--- src/rtl/mul_wb_arbiter.sv ---
// mul_wb_arbiter: shares the ROB writeback port between the 1-cycle ALU path and the
// multiplier pipeline. The multiplier cannot stall and always wins; a losing ALU result
// parks in a 1-entry skid buffer. A starvation counter raises mul_issue_hold so a parked
// ALU result eventually drains. Also tracks the number of multiplies in flight.
//
// Optional feature macro: WB_ARB_STATS_EN (adds stat_collisions / stat_hold_cycles).
//
// Ports:
//   clk, reset          clock, synchronous active-high reset
//   flush               pipeline flush: drops inputs, clears skid/starve/inflight/hold
//   alu_*               ALU result (valid, result, rob_idx, exc)
//   mul_issue           a multiply enters M1 this cycle
//   mul_*               M5 multiplier result (valid, result, rob_idx, exc)
//   alu_stall           skid occupied; EX must hold its ALU result
//   mul_issue_hold      decode must not issue a multiply
//   mul_idle            no multiplies in flight
//   wb_*                registered ROB write port; wb_src_mul = 1 when MUL won
//   stat_*              (WB_ARB_STATS_EN only) collision and hold-cycle counters
module mul_wb_arbiter #(
    parameter int unsigned XLEN         = 32,
    parameter int unsigned ROB_IDX_W    = 4,
    parameter int unsigned EXC_W        = 3,
    parameter int unsigned MUL_STAGES   = 5,
    parameter int unsigned STARVE_LIMIT = 4
) (
    input  logic                 clk,
    input  logic                 reset,
    input  logic                 flush,
    input  logic                 alu_valid_in,
    input  logic [XLEN-1:0]      alu_result,
    input  logic [ROB_IDX_W-1:0] alu_rob_idx,
    input  logic [EXC_W-1:0]     alu_exc,
    input  logic                 mul_issue,
    input  logic                 mul_valid_in,
    input  logic [XLEN-1:0]      mul_result,
    input  logic [ROB_IDX_W-1:0] mul_rob_idx,
    input  logic [EXC_W-1:0]     mul_exc,
    output logic                 alu_stall,
    output logic                 mul_issue_hold,
    output logic                 mul_idle,
    output logic                 wb_valid,
    output logic [XLEN-1:0]      wb_result,
    output logic [ROB_IDX_W-1:0] wb_rob_idx,
    output logic [EXC_W-1:0]     wb_exc,
    output logic                 wb_src_mul
`ifdef WB_ARB_STATS_EN
    ,
    output logic [31:0]          stat_collisions,
    output logic [31:0]          stat_hold_cycles
`endif
);

    localparam int unsigned INF_W    = $clog2(MUL_STAGES + 1);
    localparam int unsigned STARVE_W = $clog2(STARVE_LIMIT + 1);

    typedef struct packed {
        logic [XLEN-1:0]      result;
        logic [ROB_IDX_W-1:0] rob_idx;
        logic [EXC_W-1:0]     exc;
    } payload_t;

    typedef enum logic {
        SKID_EMPTY = 1'b0,
        SKID_FULL  = 1'b1
    } skid_state_t;

    skid_state_t          skid_state, skid_state_next;
    payload_t             skid_q, skid_d;
    payload_t             wb_q, wb_d;
    payload_t             alu_p, mul_p;
    logic [STARVE_W-1:0]  starve_cnt, starve_next;
    logic [INF_W-1:0]     inflight, inflight_next;
    logic                 wb_valid_next;
    logic                 wb_src_mul_next;
    logic                 hold_next;
    logic                 idle_next;

    assign alu_p = {alu_result, alu_rob_idx, alu_exc};
    assign mul_p = {mul_result, mul_rob_idx, mul_exc};

    // State register
    always_ff @(posedge clk) begin
        if (reset) begin
            skid_state     <= SKID_EMPTY;
            skid_q         <= '0;
            wb_q           <= '0;
            starve_cnt     <= '0;
            inflight       <= '0;
            wb_valid       <= 1'b0;
            wb_src_mul     <= 1'b0;
            mul_issue_hold <= 1'b0;
            mul_idle       <= 1'b1;
        end else begin
            skid_state     <= skid_state_next;
            skid_q         <= skid_d;
            wb_q           <= wb_d;
            starve_cnt     <= starve_next;
            inflight       <= inflight_next;
            wb_valid       <= wb_valid_next;
            wb_src_mul     <= wb_src_mul_next;
            mul_issue_hold <= hold_next;
            mul_idle       <= idle_next;
        end
    end

    // Winner selection, skid control, starvation and in-flight tracking
    always_comb begin
        skid_state_next = skid_state;
        skid_d          = skid_q;
        wb_d            = wb_q;
        wb_valid_next   = 1'b0;
        wb_src_mul_next = wb_src_mul;
        starve_next     = starve_cnt;
        inflight_next   = inflight;

        if (flush) begin
            skid_state_next = SKID_EMPTY;
            starve_next     = '0;
            inflight_next   = '0;
        end else begin
            if (mul_valid_in) begin
                wb_valid_next   = 1'b1;
                wb_d            = mul_p;
                wb_src_mul_next = 1'b1;
                if (skid_state == SKID_FULL) begin
                    if (starve_cnt != STARVE_W'(STARVE_LIMIT))
                        starve_next = starve_cnt + STARVE_W'(1);
                end else if (alu_valid_in) begin
                    skid_state_next = SKID_FULL;
                    skid_d          = alu_p;
                end
            end else if (skid_state == SKID_FULL) begin
                wb_valid_next   = 1'b1;
                wb_d            = skid_q;
                wb_src_mul_next = 1'b0;
                skid_state_next = SKID_EMPTY;
                starve_next     = '0;
            end else if (alu_valid_in) begin
                wb_valid_next   = 1'b1;
                wb_d            = alu_p;
                wb_src_mul_next = 1'b0;
            end

            // Saturating count; simultaneous issue and completion cancel out
            if (mul_issue && !mul_valid_in) begin
                if (inflight != INF_W'(MUL_STAGES))
                    inflight_next = inflight + INF_W'(1);
            end else if (!mul_issue && mul_valid_in) begin
                if (inflight != '0)
                    inflight_next = inflight - INF_W'(1);
            end
        end

        // starve_next only climbs while the skid stays full, so hold drops with the drain
        hold_next = !flush && (starve_next == STARVE_W'(STARVE_LIMIT));
        idle_next = (inflight_next == '0);
    end

    assign alu_stall  = (skid_state == SKID_FULL);
    assign wb_result  = wb_q.result;
    assign wb_rob_idx = wb_q.rob_idx;
    assign wb_exc     = wb_q.exc;

`ifdef WB_ARB_STATS_EN
    // Free-running statistics; only reset clears them
    always_ff @(posedge clk) begin
        if (reset) begin
            stat_collisions  <= '0;
            stat_hold_cycles <= '0;
        end else begin
            if (mul_valid_in && alu_valid_in)
                stat_collisions <= stat_collisions + 32'd1;
            if (mul_issue_hold)
                stat_hold_cycles <= stat_hold_cycles + 32'd1;
        end
    end
`endif

    // Protocol checks: ALU must hold while stalled; in-flight count must stay in range
    a_alu_while_stall: assert property (@(posedge clk) disable iff (reset || flush)
        !(alu_valid_in && alu_stall));
    a_inflight_over: assert property (@(posedge clk) disable iff (reset || flush)
        !(mul_issue && !mul_valid_in && inflight == INF_W'(MUL_STAGES)));
    a_inflight_under: assert property (@(posedge clk) disable iff (reset || flush)
        !(mul_valid_in && !mul_issue && inflight == '0));

endmodule

--- config.mk ---
export PLATFORM = asap7
export DESIGN_NAME = mul_wb_arbiter
export DESIGN_NICKNAME = d
export VERILOG_FILES = /design/src/rtl/mul_wb_arbiter.sv
export SDC_FILE = /design/constraint.sdc
export NUM_CORES = 1
export LEC_CHECK = 0
export BUFFER_PORTS_ARGS = -buffer_cell BUFx2_ASAP7_75t_R
export CORE_MARGIN = 1
export CORE_UTILIZATION = 40
export CORNER = BC
export CTS_CLUSTER_SIZE = 28
export DETAILED_ROUTE_END_ITERATION = 10
export GPL_ROUTABILITY_DRIVEN = 0
export GPL_TIMING_DRIVEN = 0
export SYNTH_ARGS = -nofsm -noshare
export SYNTH_HDL_FRONTEND = slang
export SYNTH_SLANG_ARGS = --single-unit
--- constraint.sdc ---
# times in ps, capacitances in fF
create_clock -name clk -period 460 [get_ports clk]
set_input_delay 23 -clock clk [delete_from_list [all_inputs] [get_ports clk]]
set_output_delay 23 -clock clk [all_outputs]
set_load 5 [all_outputs]
## Word-level counts from Yosys, hierarchy flattened

Index checks and enable logic that the tools add are counted.
Widths: inputs -> output; s select.

- Register bits after elaboration: 89
- Logic and storage cells: 54

- $add $sub $neg: 3
- Equal/unequal tests: 3
- Muxes and demuxes: 19
- Bitwise gates (word level): 3
- Reductions and logical operators: 13

Operators by type and width:

| operator | count |
|---|---|
| $mux 39 | 3 |
| $mux 3 | 10 |
| $add 3x1->3 const B | 2 |
| $mux 1 | 6 |
| $ne 3x3->1 const B | 2 |
| $reduce_bool 3->1 | 2 |
| $reduce_and 4->1 | 1 |
| $eq 3x3->1 const B | 1 |
| $logic_and 1x1->1 | 3 |
| $logic_not 1->1 | 3 |
| $logic_not 3->1 | 1 |
| $not 1->1 | 3 |
| $reduce_or 3->1 | 1 |
| $sub 3x1->3 const B | 1 |
| $reduce_and 2->1 | 1 |
| $reduce_or 2->1 | 1 |

## Longest topological paths before layout

Gate-level depths: netlist (run 1).

- Depth in word-level cells: 7
- Depth in mapped cells: 7

## Worst setup path before layout (run 1)

OpenSTA, ideal clock, no wires.

- Path type: reg2reg
- Start point: register skid_state, in the netlist alu_stall
- End point: register skid_q[10] (netlist name)
- Library setup time: 15.2 ps
- Arrival: 153.5 ps
- Required time: 444.8 ps
- Slack: 291.3 ps
- Cell stages (with the launch flop): 8
- Path buffers: 3
- Clock period less this slack: 168.7 ps
- Cells stage by stage: DFFHQNx1 BUFx6f INVx5 OR4x1 BUFx6f BUFx4f NAND2x1 OA211x2

- Word-level cells in the longest chain between the ends: 2

RTL lines:

| element | RTL line | text |
|---|---|---|
| start: declaration | 67 | `skid_state_t skid_state, skid_state_next;` |
| start signal: assignment | 94 | `skid_state <= skid_state_next;` |
| $not 1->1 (no source line) | - |  |
| $reduce_and 4->1 (no source line) | - |  |
| end signal: assignment | 95 | `skid_q <= skid_d;` |
| end: declaration | 68 | `payload_t skid_q, skid_d;` |

No other way between the ends.
A chain may end at the register's enable or synchronous reset.

## Worst setup path in the final report (run 1)

- Start point: register skid_state, in the netlist alu_stall
- End point: register skid_q[31] (netlist name)

The elaborated chain is that of the path after synthesis.

==> results of run 1 <==
[synth_stat cells (all sizes together)]
library cell	count	area share, %
NOR2	4	0.52
OA31	1	0.32
XOR2	1	0.24
DFFHQN	89	38
AOI21	1	0.17
OA21	50	7.6
AND3	3	0.39
BUF	46	6.0
AOI211	41	11
OR3	5	0.65
INV	56	3.7
AO32	1	0.17
AND4	4	0.60
AO21	5	0.65
AND2	5	0.65
OR4	1	0.15
AO22	1	0.19
NAND2	119	15
OA211	79	14
[power breakdown]
part	internal [mW]	total [mW]	switching, mW
registers	0.312	0.324	0.0120
logic	0.0810	0.164	0.0834
clock network	0.124	0.234	0.110
[kinds of logic after synthesis]
kind of cell | Yosys count | share of synthesized area [%]
flops | 89 | 38.4
xor+xnor | 1 | 0.237
compound gates | 179 | 33.3
buf+inv | 102 | 9.69
simple gates | 141 | 18.4
[cell type report]
cell class / instances / area, µm² / area share, %
timing repair buffer: 203 / 14.8 / 16.9
multi-input combinational: 321 / 35.1 / 40.1
tap: 94 / 2.74 / 3.13
inverter: 56 / 2.51 / 2.87
clock buffer: 12 / 2.03 / 2.32
clock inverter: 4 / 0.321 / 0.367
sequential: 89 / 26.0 / 29.7
buffer: 46 / 4.04 / 4.62
[through the flow]
stage | instances | cell area (µm²)
2_1_floorplan | 512 | 67.6
3_3_place_gp | 732 | 79.5
3_5_place_dp | 732 | 79.5
4_1_cts | 817 | 86.9
5_1_grt | 825 | 87.5
6_report | 825 | 87.5
[metal layers]
| layer | track usage, % | vias to the layer above | wire (µm) |
|---|---|---|---|
| M6 | 0 | 0 | 0 |
| M4 | 2.25 | 74 | 114 |
| M2 | 21.4 | 2872 | 711 |
| M5 | 3.82 | 0 | 79 |
| M7 | 0 | - | 0 |
| M1 | - | 2186 | - |
| M3 | 17.0 | 283 | 743 |
[state kept, by name, summed over array words and instances (netlist names)]
signal / cells
inflight: 3
wb_valid: 1
alu_stall: 1
mul_idle: 1
wb_result: 32
starve_cnt: 3
mul_issue_hold: 1
wb_rob_idx: 4
wb_src_mul: 1
wb_exc: 3
skid_q: 39
[worst reg2reg max path: cells and delay by family, from the launching register on]
| kind | cells | stage delay, ps |
|---|---|---|
| compound gates | 1 | 20 |
| buf+inv | 4 | 66 |
| flops | 1 | 41 |
| simple gates | 2 | 40 |
[worst max path at each step]
stage	startpoint	to
global route	alu_stall	skid_q[17]
floorplan	alu_stall	skid_q[10]
finish	alu_stall	skid_q[31]
detailed placement	alu_stall	skid_q[17]
global placement	mul_valid_in	wb_result[3]
CTS	alu_stall	skid_q[31]
[what timing repair did]
action / 4_1_cts / 5_1_grt
hold buffers: 69 / 8
hold endpoints to repair: 69 / 8
setup buffers: 0 / 0
==> qor.yml, run 1 <==
status: "finished, final reports clean"
clk_pin_slew_worst_paths_ps: 21
r2r-end: "skid_q[31]"
max_cap_violations: 0
timing_hold_violations_final: 0
final_cell_mix: "BUFx2 (236), NAND2x1 (119), DFFHQNx1 (89)"
final_common_cell: "BUFx2"
whs_path_depth: 4
timing.critical_path.arrival_ps: 216
hold_start: "mul_result[3]"
drc: 0
fin_util_pct: 53.2
fin_nets: 810
dp_hpwl_um: 1190
drive_gt1_share_pct: 55.0
fin_tns_setup_ps: 0
syn_nets: 596
die_height_um: 15.0
root_buffer: "BUFx4"
rows: 47
setup_slack_ps: 286
slew_headroom_pct: 85.5
cts-htree-levels: 3
syn_area_per_cell_um2: 0.132
p_leak_nw: 51.3
hold_path_class: "primary input to flop"
ant_nets: 0
rsz0062_at_grt: "no"
grt_pass1_wl_um: 2610
worst_pin_slew_ps: 46.5
fmax_ghz: 5.75
n_fill_cell: 915
clock-sinks: 89
ys_seq_area_share_pct: 38.4
track_usage_pct: 9.08
worst_skew_pair.late_latency_ps: 49
ios: 128
timing.rr.start: "alu_stall"
crit_family: "buffers and inverters"
wl_um: 1650
die_area_um2: 225
synth-warning-count: 1
slowest_delay_ps: 41
critPathRequiredTime_ps: 502
layout_min_cycle_time_ps: 174
drt-initial-drc-count: 111
cp_max_fo: 10
synth_cell_type_count: 24
holdPathEnd: "wb_result[3]"
die_x_um: 15.0
io_buffer_count: 126
power_mw: 0.723
setup_viol: 0
slew_violations: 0
endpoint_kind: "flop"
finalCritPeriodShare_pct: 37.8
timing.reg2reg.setup_slack_ps: 286
viasPerCell: 6.56
reg2reg_depth: 7
initial_utilization_pct: 41.1
path_buf_inv: 4
clock_path_buffers: 2
cts_resized: 0
grt_pass1_vias: 5315
worst_setup_path_start_kind: "flop"
holdWs_ps: 1.85
critPathMostFrequentCell: "BUFx6f"
ys_ff_latch: 89
critical_path_depth: 7
syn_area_um2: 67.6
path_cells: "BUFx6f -> INVx5 -> OR4x1 -> BUFx6f -> BUFx4f -> NAND2x1 -> OA211x2"
peakVddDrop_v: 0.00335
drt_pre_antenna_iters: 3
grt_max_degree: 16
coreArea_um2: 164
crit_slowest_cell: "DFFHQNx1"
fin_worst_skew_ps: 2.34
area_growth_pct: 29.4
path_class: "flop to flop"
synth_cells: 512
wl_per_cell_um: 2.00
post-place-ws_ps: 285
cts_buffers: 9
cts_tree: "done"
num_antenna_cells: 0
power_density_nw_per_um2: 8270
gr-total-overflow: 0
vias: 5415
Note: power is estimated with default switching activity, not from simulation.
==> run 2, diff against run 1 <==
--- a/config.mk
+++ b/config.mk
@@ -13,6 +13,7 @@
 export DETAILED_ROUTE_END_ITERATION = 10
 export GPL_ROUTABILITY_DRIVEN = 0
 export GPL_TIMING_DRIVEN = 0
+export PLACE_DENSITY = 0.66
 export SYNTH_ARGS = -nofsm -noshare
 export SYNTH_HDL_FRONTEND = slang
 export SYNTH_SLANG_ARGS = --single-unit
==> constraint.sdc (replaced) <==
# times in ps, capacitances in fF
create_clock -name clk -period 140 [get_ports clk]
set_input_delay 7 -clock clk [delete_from_list [all_inputs] [get_ports clk]]
set_output_delay 7 -clock clk [all_outputs]
set_load 5 [all_outputs]
==> qor.yml, run 2 (same netlist as run 1, synthesis figures left out) <==
p_sw_mw: 0.679
clk_pin_slew_worst_paths_ps: 21
cp_max_fo: 10
cts-htree-levels: 3
pwr-share-clk_pct: 26.1
ios: 128
worst_skew_pair.late_latency_ps: 49
pwr-share-comb_pct: 27.1
intPower_mw: 1.60
viasPerCell: 6.43
reg2reg_depth: 7
wl_um: 1760
layout_min_cycle_time_ps: 169
rsz0062_at_grt: "yes"
ant_nets: 0
setup_slack_ps: -28.8
setup_viol: 83
slew_violations: 0
area_growth_pct: 40.9
cts_tree: "done"
io_buffer_count: 126
root_buffer: "BUFx4"
critPathRequiredTime_ps: 189
initial_utilization_pct: 41.1
m2_length_um: 716
largest_reg_flops: 39
coreArea_um2: 164
rows: 47
cts_buffers: 9
regMostFlops: "skid_q"
vias: 5933
peakVddDrop_v: 0.00687
whs_path_depth: 4
worst_setup_path_start_kind: "flop"
fin_worst_skew_ps: 2.71
p_leak_nw: 57.1
fin_nets: 907
status: "finished with violations"
die_area_um2: 225
fmax_ghz: 5.93
final_cell_mix: "BUFx2 (321), NAND2x1 (118), DFFHQNx1 (89)"
drt-initial-drc-count: 108
gr-total-overflow: 0
die_x_um: 15.0
n_fill_cell: 871
slew_headroom_pct: 83.7
max_cap_violations: 0
clock_path_buffers: 2
timing.critical_path.arrival_ps: 217
die_height_um: 15.0
num_antenna_cells: 0
top_layer_used: "M5"
wl_m3_um: 828
timing_hold_violations_final: 0
finalCritPeriodShare_pct: 121
power_mw: 2.28
violations: "setup timing"
wl_m4_um: 127
worst_pin_slew_ps: 52.1
dp_hpwl_um: 1190
hold_path_class: "primary input to flop"
seq_power_share_pct: 46.8
drt_pre_antenna_iters: 4
track_usage_pct: 9.71
grt_max_degree: 15
endpoint_kind: "flop"
final_common_cell: "BUFx2"
power_density_nw_per_um2: 24000
clock-sinks: 89
drc: 0
wl_per_cell_um: 1.91
post-place-ws_ps: -34.4
grt_pass1_vias: 5921
grt_pass1_wl_um: 2810
path_class: "flop to flop"
swShare_pct: 29.8
drive_gt1_share_pct: 60.4
[run 2: changes by cell type in the layout (fill, tap and decap cells not counted), sizes merged]
cell | before | now
BUF | 261 | 358
[run 2: layout make-up]
type	count	area, µm²	area share, %
multi-input cells	321	35.2	37.0
plain buffers	46	4.88	5.13
repair buffers	300	22.2	23.4
well taps	94	2.74	2.88
inverters	56	2.52	2.65
flip-flops and latches	89	26.0	27.3
clock inverters	4	0.292	0.306
clock buffers	12	1.39	1.45
[run 2: stage by stage]
stage          utilization [%]  hold WS (ps)  TNS [ps]  instance area, µm²  instances
2_1_floorplan                -          17.7     -1526                68.3        512
3_3_place_gp              48.8          31.0     -1863                80.2        732
3_5_place_dp              48.8          31.1     -1951                80.2        732
4_1_cts                   57.1         -15.0     -2018                93.9        907
5_1_grt                   57.9        0.0242     -2552                95.2        922
6_report                  57.9          1.83     -2130                95.2        922
[run 2: per-layer routing]
metal  GRT usage [%]  vias to the layer above
M3              19.0                      334
M7                 0                        -
M4              2.13                       76
M5              4.29                        0
M6                 0                        0
M1                 -                     2380
M2              22.0                     3143
[run 2: path summary, 6_finish.rpt]
path         slack (ps)           from             to
max                 -29      alu_stall     skid_q[33]
min                   2  alu_result[6]     skid_q[13]
max reg2reg         -29      alu_stall     skid_q[33]
min reg2reg          40  wb_rob_idx[1]  wb_rob_idx[1]
[run 2: timing repair]
action	in CTS	in global routing
setup buffers	3	2
hold buffers	152	13
resized for setup	8	5
endpoints found under the setup margin	80	82
endpoints found under the hold margin	87	38
pin swaps	4	3
cloned	4	0
[run 2: worst max-delay path, cell delays in order, from the launching register on]
cell and delay [ps]:
DFFHQNx1 43, BUFx6f 18, INVx6 6, OR4x1 26
BUFx6f 18, BUFx12f 16, BUFx12f 15, OA211x2 22
[run 2: power groups by stage]
| stage | sequential [mW] | clock (mW) | combinational, mW |
|---|---|---|---|
| 4_1_cts | 1.07 | 0.596 | 0.608 |
| 2_1_floorplan | 1.10 | 0 | 0.361 |
| 3_5_place_dp | 1.10 | 0 | 0.503 |
| 5_1_grt | 1.07 | 0.626 | 0.645 |
| 3_3_place_gp | 1.10 | 0 | 0.501 |
| 6_report | 1.07 | 0.595 | 0.619 |
==> run 3, diff against run 2 <==
--- a/config.mk
+++ b/config.mk
@@ -14,6 +14,7 @@
 export GPL_ROUTABILITY_DRIVEN = 0
 export GPL_TIMING_DRIVEN = 0
 export PLACE_DENSITY = 0.66
+export SLEW_MARGIN = 5
 export SYNTH_ARGS = -nofsm -noshare
 export SYNTH_HDL_FRONTEND = slang
 export SYNTH_SLANG_ARGS = --single-unit
==> constraint.sdc (replaced) <==
# times in ps, capacitances in fF
create_clock -name clk -period 140 [get_ports clk]
set_input_delay 14 -clock clk [delete_from_list [all_inputs] [get_ports clk]]
set_output_delay 14 -clock clk [all_outputs]
set_load 5 [all_outputs]
==> qor.yml, run 3 (same netlist as run 1, synthesis figures left out) <==
initial_utilization_pct: 41.1
power_density_nw_per_um2: 24500
wl_um: 1740
worst_pin_slew_ps: 53.1
rsz0062_at_grt: "yes"
final_cell_mix: "BUFx2 (275), NAND2x1 (118), DFFHQNx1 (89)"
intPower_mw: 1.58
top_layer_used: "M5"
fin_nets: 866
hold_start: "flush"
grt_pass1_vias: 5751
fin_util_pct: 56.1
gr-total-overflow: 0
grt_max_degree: 15
final_common_cell: "BUFx2"
cts_tree: "done"
fin_worst_skew_ps: 2.51
crit_start: "alu_stall"
slew_headroom_pct: 83.4
register_area_um2: 26.0
timing.rr.start: "alu_stall"
track_usage_pct: 9.57
setup_viol: 83
multi_input_area_um2: 35.1
seq_power_share_pct: 47.3
status: "finished with violations"
cts_buffers: 9
drt_pre_antenna_iters: 5
die_x_um: 15.0
io_buffer_count: 126
m2_length_um: 714
clk_pin_slew_worst_paths_ps: 20
wl_per_cell_um: 1.97
wl_m4_um: 131
root_buffer: "BUFx4"
wl_m3_um: 798
timing.critical_path.arrival_ps: 207
pwr-share-comb_pct: 26.4
largest_reg_flops: 39
hold_path_class: "primary input to flop"
slew_violations: 0
violations: "setup timing"
cts-htree-levels: 3
timing_hold_violations_final: 0
cp_max_fo: 10
die_height_um: 15.0
fmax_ghz: 5.86
setup_slack_ps: -30.7
regMostFlops: "skid_q"
endpoint_kind: "flop"
max_cap_violations: 0
rows: 47
coreArea_um2: 164
viasPerCell: 6.50
path_class: "flop to flop"
num_antenna_cells: 0
die_area_um2: 225
finalCritPeriodShare_pct: 122
p_sw_mw: 0.671
grt_pass1_wl_um: 2760
critPathRequiredTime_ps: 176
dp_hpwl_um: 1190
ios: 128
drt-initial-drc-count: 88
worst_setup_path_start_kind: "flop"
area_growth_pct: 36.5
drc: 0
pwr-share-clk_pct: 26.3
drive_gt1_share_pct: 58.3
holdWs_ps: 1.55
peakVddDrop_v: 0.00680
clock_path_buffers: 2
swShare_pct: 29.7
ant_nets: 0
p_leak_nw: 55.5
n_fill_cell: 875
vias: 5730
worst_skew_pair.late_latency_ps: 48
layout_min_cycle_time_ps: 171
clock-sinks: 89
run 3: cell types whose count changed in the layout (fill, tap and decap cells not counted), sizes merged:
cell / change
BUF: -41
run 3: final timing paths:
path	to	slack (ps)	depth (start not counted)
min	starve_cnt[2]	2	3
min reg2reg	wb_rob_idx[1]	40	1
max reg2reg	wb_result[17]	-31	6
max	wb_result[17]	-31	6
run 3: power groups by stage:
stage	sequential, mW	combinational, mW	clock, mW
finish	1.07	0.596	0.593
floorplan	1.10	0.361	0
CTS	1.07	0.588	0.596
detailed placement	1.10	0.503	0
global placement	1.10	0.501	0
global route	1.07	0.622	0.625
run 3: through the flow:
| stage | setup slack (ps) | cell area, µm² | instances | total power, mW | TNS (ps) |
|---|---|---|---|---|---|
| after floorplan | -27.3 | 68.3 | 512 | 1.46 | -1526 |
| after global placement | -31.9 | 80.2 | 732 | 1.60 | -2011 |
| after detailed placement | -34.4 | 80.2 | 732 | 1.61 | -2081 |
| after CTS | -27.5 | 91.5 | 874 | 2.25 | -2018 |
| after global routing | -35.2 | 92.2 | 881 | 2.32 | -2633 |
| final | -30.7 | 92.2 | 881 | 2.26 | -2244 |
run 3: final cells by class:
class	count	share of cell area [%]
clock inverters	4	0.316
plain buffers	46	5.30
flip-flops and latches	89	28.1
well taps	94	2.97
inverters	56	2.74
multi-input cells	321	38.1
repair buffers	259	20.9
clock buffers	12	1.50
run 3: timing repair:
| action | 4_1_cts | 5_1_grt |
|---|---|---|
| hold endpoints to repair | 79 | 0 |
| setup buffers | 3 | 6 |
| endpoints found under the setup margin | 80 | 89 |
| hold buffers | 119 | 0 |
| pin swaps | 8 | 3 |
| gates resized for setup | 9 | 2 |
| gates cloned | 4 | 1 |
run 3: worst max-delay path, cell delays in order (launching register included):
cell and delay [ps]:
DFFHQNx1 43, BUFx6f 18, INVx6 7, OA31x2 29
BUFx6f 21, OA211x2 27, AOI211x1 11
run 3: routing by layer:
metal  track usage [%]  vias to the layer above
M1                   -                     2298
M2                21.9                     3010
M3                18.5                      343
M4                2.15                       79
M5                4.22                        0
M6                   0                        0
M7                   0                        -
